==> src/rtl/branch_pc_sequencer.sv <==
// PC owner for the 5-stage MIPS core: next-PC selection, squash flushes,
// post-redirect branch shadow, HALT handling and saturating branch statistics.
module branch_pc_sequencer #(
    parameter int              PC_W     = 32,
    parameter logic [PC_W-1:0] RESET_PC = '0,
    parameter int              SHADOW   = 2,
    parameter int              CNT_W    = 16
) (
    input  logic             clock,
    input  logic             reset_n,
    input  logic             stall,
    input  logic             halt,
    input  logic             resume,
    input  logic             id_jump,
    input  logic [PC_W-1:0]  id_jump_target,
    input  logic             ex_branch,
    input  logic             ex_bne,
    input  logic             ex_zero,
    input  logic [PC_W-1:0]  ex_target,
    output logic [PC_W-1:0]  pc,
    output logic [1:0]       pc_src,
    output logic             flush_ifid,
    output logic             flush_idex,
    output logic             halted,
    output logic [CNT_W-1:0] cnt_branch,
    output logic [CNT_W-1:0] cnt_taken
);

    localparam int SH_W = (SHADOW < 1) ? 1 : $clog2(SHADOW + 1);

    localparam logic [1:0] SRC_SEQ    = 2'd0;
    localparam logic [1:0] SRC_BRANCH = 2'd1;
    localparam logic [1:0] SRC_JUMP   = 2'd2;
    localparam logic [1:0] SRC_HOLD   = 2'd3;

    typedef enum logic [1:0] {S_RUN, S_SHADOW, S_HALT} state_e;

    state_e            state_q, state_d;
    logic [SH_W-1:0]   shd_q, shd_d;
    logic [PC_W-1:0]   pc_q, pc_d;
    logic [CNT_W-1:0]  cnt_branch_q, cnt_branch_d;
    logic [CNT_W-1:0]  cnt_taken_q, cnt_taken_d;
    logic [1:0]        src_c;
    logic              br_valid;
    logic              taken;

    assign br_valid = ex_branch & (shd_q == '0) & (state_q != S_HALT);
    assign taken    = br_valid & (ex_zero ^ ex_bne);

    always_ff @(posedge clock or negedge reset_n) begin
        if (!reset_n) begin
            state_q      <= S_RUN;
            shd_q        <= '0;
            pc_q         <= RESET_PC;
            cnt_branch_q <= '0;
            cnt_taken_q  <= '0;
        end else begin
            state_q      <= state_d;
            shd_q        <= shd_d;
            pc_q         <= pc_d;
            cnt_branch_q <= cnt_branch_d;
            cnt_taken_q  <= cnt_taken_d;
        end
    end

    // Taken beats halt: the redirect lands and halt is retried next cycle.
    always_comb begin
        state_d = state_q;
        shd_d   = shd_q;
        if (state_q == S_HALT) begin
            shd_d = '0;
            if (resume) state_d = S_RUN;
        end else begin
            if (shd_q != '0) shd_d = shd_q - 1'b1;
            state_d = (shd_d != '0) ? S_SHADOW : S_RUN;
            if (taken) begin
                shd_d   = SH_W'(SHADOW);
                state_d = (SHADOW > 0) ? S_SHADOW : S_RUN;
            end else if (halt) begin
                shd_d   = '0;
                state_d = S_HALT;
            end
        end
    end

    always_comb begin
        src_c        = SRC_SEQ;
        pc_d         = pc_q;
        cnt_branch_d = cnt_branch_q;
        cnt_taken_d  = cnt_taken_q;
        if (state_q == S_HALT)  src_c = SRC_HOLD;
        else if (taken)         src_c = SRC_BRANCH;
        else if (stall)         src_c = SRC_HOLD;
        else if (id_jump)       src_c = SRC_JUMP;
        case (src_c)
            SRC_BRANCH: pc_d = ex_target;
            SRC_JUMP:   pc_d = id_jump_target;
            SRC_SEQ:    pc_d = pc_q + PC_W'(4);
            default:    pc_d = pc_q;
        endcase
        // Stall does not suppress counting; the branch did resolve this cycle.
        if (br_valid && cnt_branch_q != '1) cnt_branch_d = cnt_branch_q + 1'b1;
        if (taken && cnt_taken_q != '1)     cnt_taken_d  = cnt_taken_q + 1'b1;
    end

    // Decode-side outputs are forced quiet while reset is asserted.
    assign pc_src     = reset_n ? src_c : SRC_SEQ;
    assign flush_idex = reset_n & taken;
    assign flush_ifid = reset_n & (taken | (id_jump & ~stall & (state_q != S_HALT)));
    assign pc         = pc_q;
    assign halted     = (state_q == S_HALT);
    assign cnt_branch = cnt_branch_q;
    assign cnt_taken  = cnt_taken_q;

endmodule

==> config.mk <==
export PLATFORM = ihp-sg13g2
export DESIGN_NAME = branch_pc_sequencer
export DESIGN_NICKNAME = d
export VERILOG_FILES = /design/src/rtl/branch_pc_sequencer.sv
export SDC_FILE = /design/constraint.sdc
export NUM_CORES = 1
export LEC_CHECK = 0
export BUFFER_PORTS_ARGS = -buffer_cell sg13g2_buf_2
export CAP_MARGIN = 20
export CORE_UTILIZATION = 50
export CTS_BUF_LIST = sg13g2_buf_2 sg13g2_buf_4 sg13g2_buf_8
export DETAILED_ROUTE_END_ITERATION = 10
export MAX_ROUTING_LAYER = Metal4
export PLACE_DENSITY_LB_ADDON = 0.25
export SETUP_SLACK_MARGIN = 0.02
export SLEW_MARGIN = 5
export SYNTH_ARGS = -nofsm -noshare
export SYNTH_HDL_FRONTEND = slang
export SYNTH_SLANG_ARGS = --single-unit
==> constraint.sdc <==
create_clock -name clock -period 1.9 [get_ports clock]
set_clock_uncertainty 0.1 [all_clocks]
set_input_delay 0.095 -clock clock [delete_from_list [all_inputs] [get_ports clock]]
set_output_delay 0.095 -clock clock [all_outputs]
set_load 0.02 [all_outputs]
==> results of run 1 <==
[cell usage in the layout, fill, tap and decap left out, types with 4 or more instances in the layout]
cell and count:
dfrbpq_1 68, nor4_2 4, buf_2 143, nand3_1 26
a22oi_1 12, nor4_1 28, nor2_1 28, a221oi_1 9
xor2_1 4, xnor2_1 18, nand2_1 32, and2_1 11
nand4_1 22, buf_8 16, and3_1 4, nor3_1 32
or4_1 4, nand2b_1 19, o21ai_1 25, dlygate4sd3_1 33
nor3_2 5, and4_1 7, nor2b_1 4, a21oi_1 57
mux2_1 14, nand3b_1 6, a21o_1 6, buf_1 46
inv_1 36
[metal layers]
layer | global-route usage [%] | wire (um) | vias to the layer above
Metal1 | - | - | 2340
Metal2 | 26.7 | 10400 | 2158
Metal3 | 16.5 | 9100 | 143
Metal4 | 0.0701 | 598 | 0
Metal5 | - | 0 | -
[through the flow]
stage | cells | cell area (um^2)
final | 729 | 10100
after global routing | 729 | 10100
after CTS | 728 | 10100
after detailed placement | 667 | 9120
after global placement | 667 | 9120
after floorplan | 520 | 7880
[power by group through the flow]
stage / Clock [W] / Combinational [W] / Sequential, W
6_report: 0.00108 / 0.00162 / 0.00293
5_1_grt: 0.00116 / 0.00177 / 0.00298
4_1_cts: 0.00110 / 0.00162 / 0.00292
3_5_place_dp: 0 / 0.00155 / 0.00294
3_3_place_gp: 0 / 0.00152 / 0.00292
2_1_floorplan: 0 / 0.000801 / 0.00305
[critical path, stage by stage (launching register included)]
cell and delay [ps]:
dfrbpq_1 200, nand2b_2 170, or3_1 240, nor2_1 270, a22oi_1 150, dlygate4sd3_1 430
nand2_1 40
[sequential cells by signal, summed over array words and instances, names as in the netlist]
register    flops
pc             32
cnt_branch     16
cnt_taken      16
shd_q           2
state_q         2
[what timing repair did]
action                     in CTS  in global routing
resized for setup               0                  1
hold buffers                   32                  1
setup endpoints to repair       0                  2
hold endpoints to repair       22                  1
[worst max path at each step]
stage,cells past startpoint,slack (ps),start,to
after detailed placement,7,290,shd_q[1],pc[20]
after global placement,7,360,shd_q[1],pc[30]
after CTS,7,140,shd_q[1],flush_ifid
after floorplan,7,490,pc[3],pc[28]
after global routing,7,30,shd_q[1],flush_ifid
final,6,180,shd_q[1],pc[0]
[cell families (layout without fill, tap and decap cells)]
group / Yosys count / in the layout / synth area share (%)
AO/OA/AOI/OAI: 110 / 110 / 13.9
XOR/XNOR: 22 / 22 / 4.05
buffers and inverters: 67 / 276 / 6.81
flip-flops: 68 / 68 / 42.3
multiplexers: 14 / 14 / 3.22
AND/OR/NAND/NOR: 239 / 239 / 29.7
[final cells by class]
type                    instances  area share, %
clock buffers                  17           3.87
clock inverters                12          0.646
repair buffers                222           21.4
inverters                      25           1.40
flip-flops and latches         68           32.9
multi-input cells             385           39.7
==> qor.yml, run 1 <==
place:
  globalplace.congestion: 0.680
  pre_cts_ws_ps: 286
  hpwl_um: 15500
  io_buffers: 141
route:
  drt_wl_total_um: 20100
  routed_via_density: 6.37
  vias: 4641
  ant_nets: 0
  post_drt_wl_per_cell_um: 27.6
  post-route-drc-count: 0
  first_pass_iters: 5
  drt-initial-drc-count: 330
power_and_ir_drop:
  p_total_w: 0.00563
  netSwitchingFraction_pct: 31.3
  clock_power_share_pct: 19.2
  p_per_area_nw_per_um2: 556
  comb_power_share_pct: 28.8
  max-vdd-ir-drop_mv: 19.7
  internal_power_w: 0.00387
  switchingPower_w: 0.00176
  total_leakage_power_nw: 381
  seqPwrFrac_pct: 52.0
timing:
  fin_crit_sh_pct: 90.5
  post-route-min-period_ps: 1720
  max-slew-margin-rel_pct: 82.9
  finalMaxSlewViolations: 0
  setup_slack_ps: 180
  worst_pin_slew_ps: 429
  drv_fanout: 1
  fmax_mhz: 582
  setup_viol: 0
  rsz0062_at_grt: "no"
  tns_ps: 0
  hold_viol: 0
  holdWs_ps: 25.4
yosys:
  synth-seq-area-share_pct: 42.3
  yosysWarningCount: 1
  synthTopCellsByArea: "dfrbpq_1 42%, a21oi_1 6.6%, nor4_1 3.9%, nor3_1 3.7%, xnor2_1 3.3%"
  synth.top_cells.by_count: "68 x dfrbpq_1, 57 x a21oi_1, 32 x nand2_1, 32 x nor3_1"
  syn_area_um2: 7880
  ys_ff_latch: 68
  syn_nets: 593
  synthCells: 520
  avgSynthCellArea_um2: 15.2
  synth_top_area_cell: "dfrbpq_1"
  synth_ff_type: "dfrbpq_1"
  synth_top_area_share_pct: 42.3
  yosysMostFrequentCell: "dfrbpq_1"
  synth_cell_types: 33
die:
  tap_cells: 0
  die-area_um2: 25800
  core_um2: 15200
  num_rows: 32
  die_x_um: 161
  start_util_pct: 52.0
  ios: 142
  fp.dieH_um: 161
status:
  status: "complete, but fails checks"
  violations: "fanout limit"
worst_hold_path:
  min_to: "pc[18]"
  whs_path_depth: 5
  hp-class: "primary input to flip-flop"
  min_from: "ex_target[18]"
layout:
  nFillCells: 749
  synthToLayoutAreaGrowth_pct: 28.4
  utilization_pct: 66.8
  nets: 792
  n_antenna_cell: 0
  final_layout_size_suffix_gt1_share_pct: 23.6
  seq_area_um2: 3330
  multi_input_area_um2: 4020
clock_network:
  cts_htree_levels: 4
  cts_tree: "done"
  clk_latency_ps: 330
  path_clk_slew_ps: 30
  cts_buffer_depth: 2
  cts_root_buffer: "buf_4"
  postCtsSetupBuffers: 0
  cts_buffers: 17
  cts_sinks: 68
setup_path:
  regToRegEndpoint: "pc[0]"
  reg2reg_depth: 6
  critPathRequiredTime_ps: 2010
  rrSetupSlack_ps: 180
  end_kind: "flip-flop"
  crit_fanout: 7
  arrival_ps: 1830
  r2r_start: "shd_q[1]"
  critPathLaunchType: "flip-flop"
  crit_type: "flip-flop to flip-flop"
grt:
  grt_pass1_vias: 4662
  grt_max_degree: 17
  antenna_found_initial: 0
  grt_overflow: 0
  track_usage_pct: 14.6
  grt_first_pass_wirelength_um: 31400
run:
  maxCapViolCount: 0
Power figures use the tool's default switching activity.
==> run 2, diff against run 1 <==
--- a/config.mk
+++ b/config.mk
@@ -5,13 +5,16 @@
 export SDC_FILE = /design/constraint.sdc
 export NUM_CORES = 1
 export LEC_CHECK = 0
+export ABC_CLOCK_PERIOD_IN_PS = 1900
 export BUFFER_PORTS_ARGS = -buffer_cell sg13g2_buf_2
 export CAP_MARGIN = 20
+export CORE_MARGIN = 20
 export CORE_UTILIZATION = 50
 export CTS_BUF_LIST = sg13g2_buf_2 sg13g2_buf_4 sg13g2_buf_8
 export DETAILED_ROUTE_END_ITERATION = 10
 export MAX_ROUTING_LAYER = Metal4
 export PLACE_DENSITY_LB_ADDON = 0.25
+export REMOVE_ABC_BUFFERS = 1
 export SETUP_SLACK_MARGIN = 0.02
 export SLEW_MARGIN = 5
 export SYNTH_ARGS = -nofsm -noshare
==> run 2 against run 1 <==
Effect of this change: first-iteration DRC count is 18% higher; core utilization about the same; count of clock-buffer cells in the layout unchanged; total power rose by 0.54%; worst setup slack lost 69 ps; wire length is 1.3% higher; largest cell class unchanged; the flow still finishes with violations (fanout limit).
==> qor.yml, run 2 (synthesized netlist as in run 1, its figures left out) <==
layout:
  synthToLayoutAreaGrowth_pct: 28.5  # about the same
  seq_area_um2: 3330  # unchanged
  mostFrequentLayoutCell: "buf_2"
  largest_reg_flops: 32  # unchanged
  multi_input_area_um2: 4020  # about the same
  nFillCells: 762  # +1.7%
  nets: 793  # +0.13%
  final_cell_mix: "146 x buf_2, 68 x dfrbpq_1, 57 x a21oi_1, 45 x buf_1, 36 x inv_1"
  n_antenna_cell: 0  # unchanged
  final_layout_size_suffix_gt1_share_pct: 24.4  # +0.79 points
run:
  maxCapViolCount: 0  # unchanged
route:
  post_drt_wl_per_cell_um: 27.9  # +1.2%
  routed_via_density: 6.43  # +1.0%
  metal4WireLength_um: 1150  # +92%
  drt_wl_total_um: 20400  # +1.3%
  wl_metal2_um: 11100  # +6.6%
  drt-initial-drc-count: 390  # +18%
  metal3_length_um: 8110  # -11%
  ant_nets: 0  # unchanged
  first_pass_iters: 5  # unchanged
  post-route-drc-count: 0  # unchanged
  vias: 4696  # +1.2%
timing:
  worst_pin_slew_ps: 407  # -22.7 ps
  finalMaxSlewViolations: 0  # unchanged
  max-slew-margin-rel_pct: 83.8  # +0.90 points
  holdWs_ps: 15.2  # -10.2 ps
  fin_crit_sh_pct: 94.1  # +3.6 points
  hold_viol: 0  # unchanged
  post-route-min-period_ps: 1790  # +69.1 ps
  setup_slack_ps: 111  # -69.1 ps
  fmax_mhz: 559  # -3.9%
  setup_viol: 0  # unchanged
  drv_fanout: 1  # unchanged
  tns_ps: 0  # unchanged
  rsz0062_at_grt: "yes"
worst_hold_path:
  hp-class: "primary input to flip-flop"
setup_path:
  crit_fanout: 8  # +1
  arrival_ps: 1880  # +50 ps
  crit_type: "flip-flop to flip-flop"
  end_kind: "flip-flop"
  critPathLaunchType: "flip-flop"
  critPathRequiredTime_ps: 1990  # -20 ps
die:
  fp.dieH_um: 166  # +3.1%
  core_um2: 15200  # unchanged
  die_x_um: 166  # +3.1%
  tap_cells: 0  # unchanged
  die-area_um2: 27400  # +6.3%
  start_util_pct: 52.0  # unchanged
  num_rows: 32  # unchanged
  ios: 142  # unchanged
power_and_ir_drop:
  p_total_w: 0.00566  # +0.54%
  max-vdd-ir-drop_mv: 15.1  # -23%
  p_per_area_nw_per_um2: 559  # +0.49%
  total_leakage_power_nw: 381  # +0.12%
clock_network:
  cts_sinks: 68  # unchanged
  cts_buffers: 17  # unchanged
  cts_buffer_depth: 2  # unchanged
  cts_root_buffer: "buf_4"
  cts_tree: "done"
  clk_latency_ps: 330  # about the same
  path_clk_slew_ps: 40  # about the same
  cts_htree_levels: 4  # unchanged
place:
  globalplace.congestion: 0.647  # -4.9%
  io_buffers: 141  # unchanged
  pre_cts_ws_ps: 310  # +23.5 ps
  hpwl_um: 15900  # +3.0%
grt:
  grt_overflow: 0  # unchanged
  antenna_found_initial: 0  # unchanged
  track_usage_pct: 13.9  # -0.76 points
  grt_first_pass_wirelength_um: 31400  # -0.23%
  grt_pass1_vias: 4645  # -0.36%
  grt_max_degree: 17  # unchanged
status:
  status: "complete, but fails checks"
  violations: "fanout limit"
## run 2: cell count changes in the layout (fill, tap and decap cells not counted), sizes merged
cell         change
dlygate4sd3      -2
buf              +3
## run 2: routing by layer
metal / global-route usage (%) / share of wire, % / up-vias
Metal1: - / - / 2350
Metal2: 27.0 / 54 / 2140
Metal3: 14.1 / 40 / 206
Metal4: 0.420 / 5.7 / 0
Metal5: - / 0 / -
## run 2: final timing paths
path,from,end,slack [ps],cells after the start
min in group asynchronous,reset_n,pc[7],50,2
max,shd_q[1],pc[12],110,8
max reg2reg,shd_q[1],pc[12],110,8
min,ex_target[29],pc[29],20,5
min reg2reg,cnt_branch[9],cnt_branch[9],200,1
max in group asynchronous,reset_n,pc[25],1260,3
## run 2: where the power goes
part	total [W]	switching [W]	internal [W]
registers	0.00292	0.000375	0.00255
clock network	0.00108	0.000429	0.000653
logic	0.00166	0.000958	0.000697
total	0.00566	0.00176	0.00390
## run 2: through the flow
stage | instance area [um^2] | utilization, % | instances
2_1_floorplan | 7490 | - | 478
3_3_place_gp | 9140 | 60.3 | 669
3_5_place_dp | 9140 | 60.3 | 669
4_1_cts | 10100 | 66.7 | 730
5_1_grt | 10100 | 66.8 | 730
6_report | 10100 | 66.8 | 730
## run 2: area by class of cell
cell class | count | share of cell area [%]
Multi-Input combinational cell | 385 | 39.7
Sequential cell | 68 | 32.9
Clock buffer | 17 | 3.87
Timing Repair Buffer | 223 | 21.5
Inverter | 25 | 1.40
Clock inverter | 12 | 0.645
## run 2: repair_timing
action / 4_1_cts / 5_1_grt
setup buffers: 1 / 0
pin swaps: 0 / 0
setup endpoints to repair: 1 / 10
hold buffers: 31 / 0
endpoints found under the hold margin: 20 / 0
gates resized for setup: 1 / 5
## run 2: critical path: stages (launching register included)
cell	delay, ps
dfrbpq_1	180
nand2b_1	100
or3_2	230
buf_1	150
nor2_1	130
buf_1	200
a221oi_1	110
dlygate4sd3_1	410
o21ai_1	50
==> run 3, diff against run 2 <==
--- a/config.mk
+++ b/config.mk
@@ -12,6 +12,7 @@
 export CORE_UTILIZATION = 50
 export CTS_BUF_LIST = sg13g2_buf_2 sg13g2_buf_4 sg13g2_buf_8
 export DETAILED_ROUTE_END_ITERATION = 10
+export GPL_TIMING_DRIVEN = 0
 export MAX_ROUTING_LAYER = Metal4
 export PLACE_DENSITY_LB_ADDON = 0.25
 export REMOVE_ABC_BUFFERS = 1
==> run 3 against run 2 <==
Effect of this change: design area increased by 0.97%; highest routed layer unchanged; critical path type unchanged; combinational power about the same; the run still ends with fanout limit unresolved; non-clock buffer count increased by 9; count of clock-buffer cells in the layout unchanged; largest cell class unchanged.
==> qor.yml, run 3 (synthesized netlist as in run 1, its figures left out) <==
status:
  status: "complete, but fails checks"
  violations: "fanout limit"
setup_path:
  end_kind: "flip-flop"
  critPathRequiredTime_ps: 1990  # about the same
  critPathLaunch: "shd_q[0]"
  critPathLaunchType: "flip-flop"
  r2r_start: "shd_q[0]"
  crit_type: "flip-flop to flip-flop"
  crit_fanout: 8  # unchanged
  arrival_ps: 1870  # about the same
clock_network:
  cts_sinks: 68  # unchanged
  clk_latency_ps: 340  # about the same
  cts_htree_levels: 4  # unchanged
  cts_buffers: 17  # unchanged
  path_clk_slew_ps: 40  # about the same
  cts_tree: "done"
  cts_buffer_depth: 2  # unchanged
  cts_root_buffer: "buf_4"
route:
  metal3_length_um: 8880  # +9.5%
  drt-initial-drc-count: 374  # -4.1%
  first_pass_iters: 4  # -1
  routed_via_density: 6.64  # +3.2%
  post_drt_wl_per_cell_um: 30.0  # +7.4%
  highest_layer: "Metal4"
  vias: 4907  # +4.5%
  metal4WireLength_um: 1770  # +54%
  post-route-drc-count: 0  # unchanged
  ant_nets: 0  # unchanged
  wl_metal2_um: 11500  # +3.5%
  drt_wl_total_um: 22100  # +8.7%
layout:
  final_layout_size_suffix_gt1_share_pct: 26.1  # +1.7 points
  largest_reg_flops: 32  # unchanged
  nFillCells: 751  # -1.4%
  nets: 802  # +1.1%
  final_cells: 739  # +1.2%
  n_antenna_cell: 0  # unchanged
  final_cell_mix: "153 x buf_2, 68 x dfrbpq_1, 57 x a21oi_1, 45 x buf_1, 36 x inv_1"
  mostFrequentLayoutCell: "buf_2"
  synthToLayoutAreaGrowth_pct: 29.7
  utilization_pct: 67.5  # +0.65 points
timing:
  setup_viol: 0  # unchanged
  hold_viol: 0  # unchanged
  drv_fanout: 1  # unchanged
  post-route-min-period_ps: 1770  # -13.9 ps
  fmax_mhz: 563  # +0.78%
  setup_slack_ps: 125  # +13.9 ps
  max-slew-margin-rel_pct: 83.3  # -0.50 points
  rsz0062_at_grt: "no"
  fin_crit_sh_pct: 93.4  # -0.73 points
  finalMaxSlewViolations: 0  # unchanged
  worst_pin_slew_ps: 419  # +12.5 ps
die:
  tap_cells: 0  # unchanged
  num_rows: 32  # unchanged
  core_um2: 15200  # unchanged
  ios: 142  # unchanged
  die-area_um2: 27400  # unchanged
  fp.dieH_um: 166  # unchanged
  die_x_um: 166  # unchanged
  start_util_pct: 52.0  # unchanged
grt:
  grt_pass1_vias: 4669  # +0.52%
  antenna_found_initial: 0  # unchanged
  track_usage_pct: 15.0  # +1.1 points
  grt_max_degree: 17  # unchanged
  grt_overflow: 0  # unchanged
  grt_first_pass_wirelength_um: 33000  # +5.1%
worst_hold_path:
  hp-class: "primary input to flip-flop"
  min_from: "ex_target[29]"
place:
  hpwl_um: 17100  # +7.6%
  pre_cts_ws_ps: -357  # -667 ps
  placed_cells: 677  # +1.2%
  io_buffers: 141  # unchanged
  globalplace.congestion: 0.641  # -0.87%
run:
  maxCapViolCount: 0  # unchanged
power_and_ir_drop:
  p_per_area_nw_per_um2: 556  # -0.45%
  max-vdd-ir-drop_mv: 11.6  # -24%
  total_leakage_power_nw: 375  # -1.5%
run 3: worst paths after layout:
path,cells past startpoint,to,slack [ps]
max,10,pc[23],130
max reg2reg,10,pc[23],130
min in group asynchronous,2,state_q[1],20
max in group asynchronous,4,pc[9],1120
min reg2reg,1,cnt_branch[9],190
min,5,pc[29],10
run 3: area by class of cell:
| cell class | instances | area, um^2 | share of cell area, % |
|---|---|---|---|
| Clock buffer | 17 | 392 | 3.83 |
| Clock inverter | 12 | 65.3 | 0.639 |
| Inverter | 25 | 142 | 1.38 |
| Multi-Input combinational cell | 385 | 4030 | 39.5 |
| Sequential cell | 68 | 3330 | 32.6 |
| Timing Repair Buffer | 232 | 2260 | 22.1 |
run 3: timing repair:
item | CTS | global route
pin swaps | 1 | 3
setup buffers | 3 | 4
hold buffers | 28 | 0
hold endpoints to repair | 18 | 0
resized for setup | 18 | 12
setup endpoints to repair | 37 | 33
run 3: routing by layer:
layer,GRT usage [%],vias up
Metal5,-,-
Metal4,0.738,0
Metal3,15.1,300
Metal2,29.0,2236
Metal1,-,2371
run 3: power breakdown:
part	internal [W]	switching, W
Sequential	0.00255	0.000380
Combinational	0.000690	0.000999
Clock	0.000653	0.000419
Total	0.00389	0.00180
run 3: critical path: stages (launching register included):
cell	delay [ps]
dfrbpq_1	220
buf_4	150
buf_2	140
nor3_1	70
buf_2	140
buf_2	150
nor2_2	110
buf_4	160
buf_2	150
nand2b_1	80
a221oi_1	150
run 3: through the flow:
step	total power, W	cell area [um^2]	hold slack, ps	setup TNS (ps)
floorplan	0.00373	7490	76.1	-6910
detailed placement	0.00453	9190	139	-5950
finish	0.00569	10200	13.7	0
global route	0.00594	10200	21.5	0
CTS	0.00566	10200	2.60	0
global placement	0.00440	8770	140	-37970
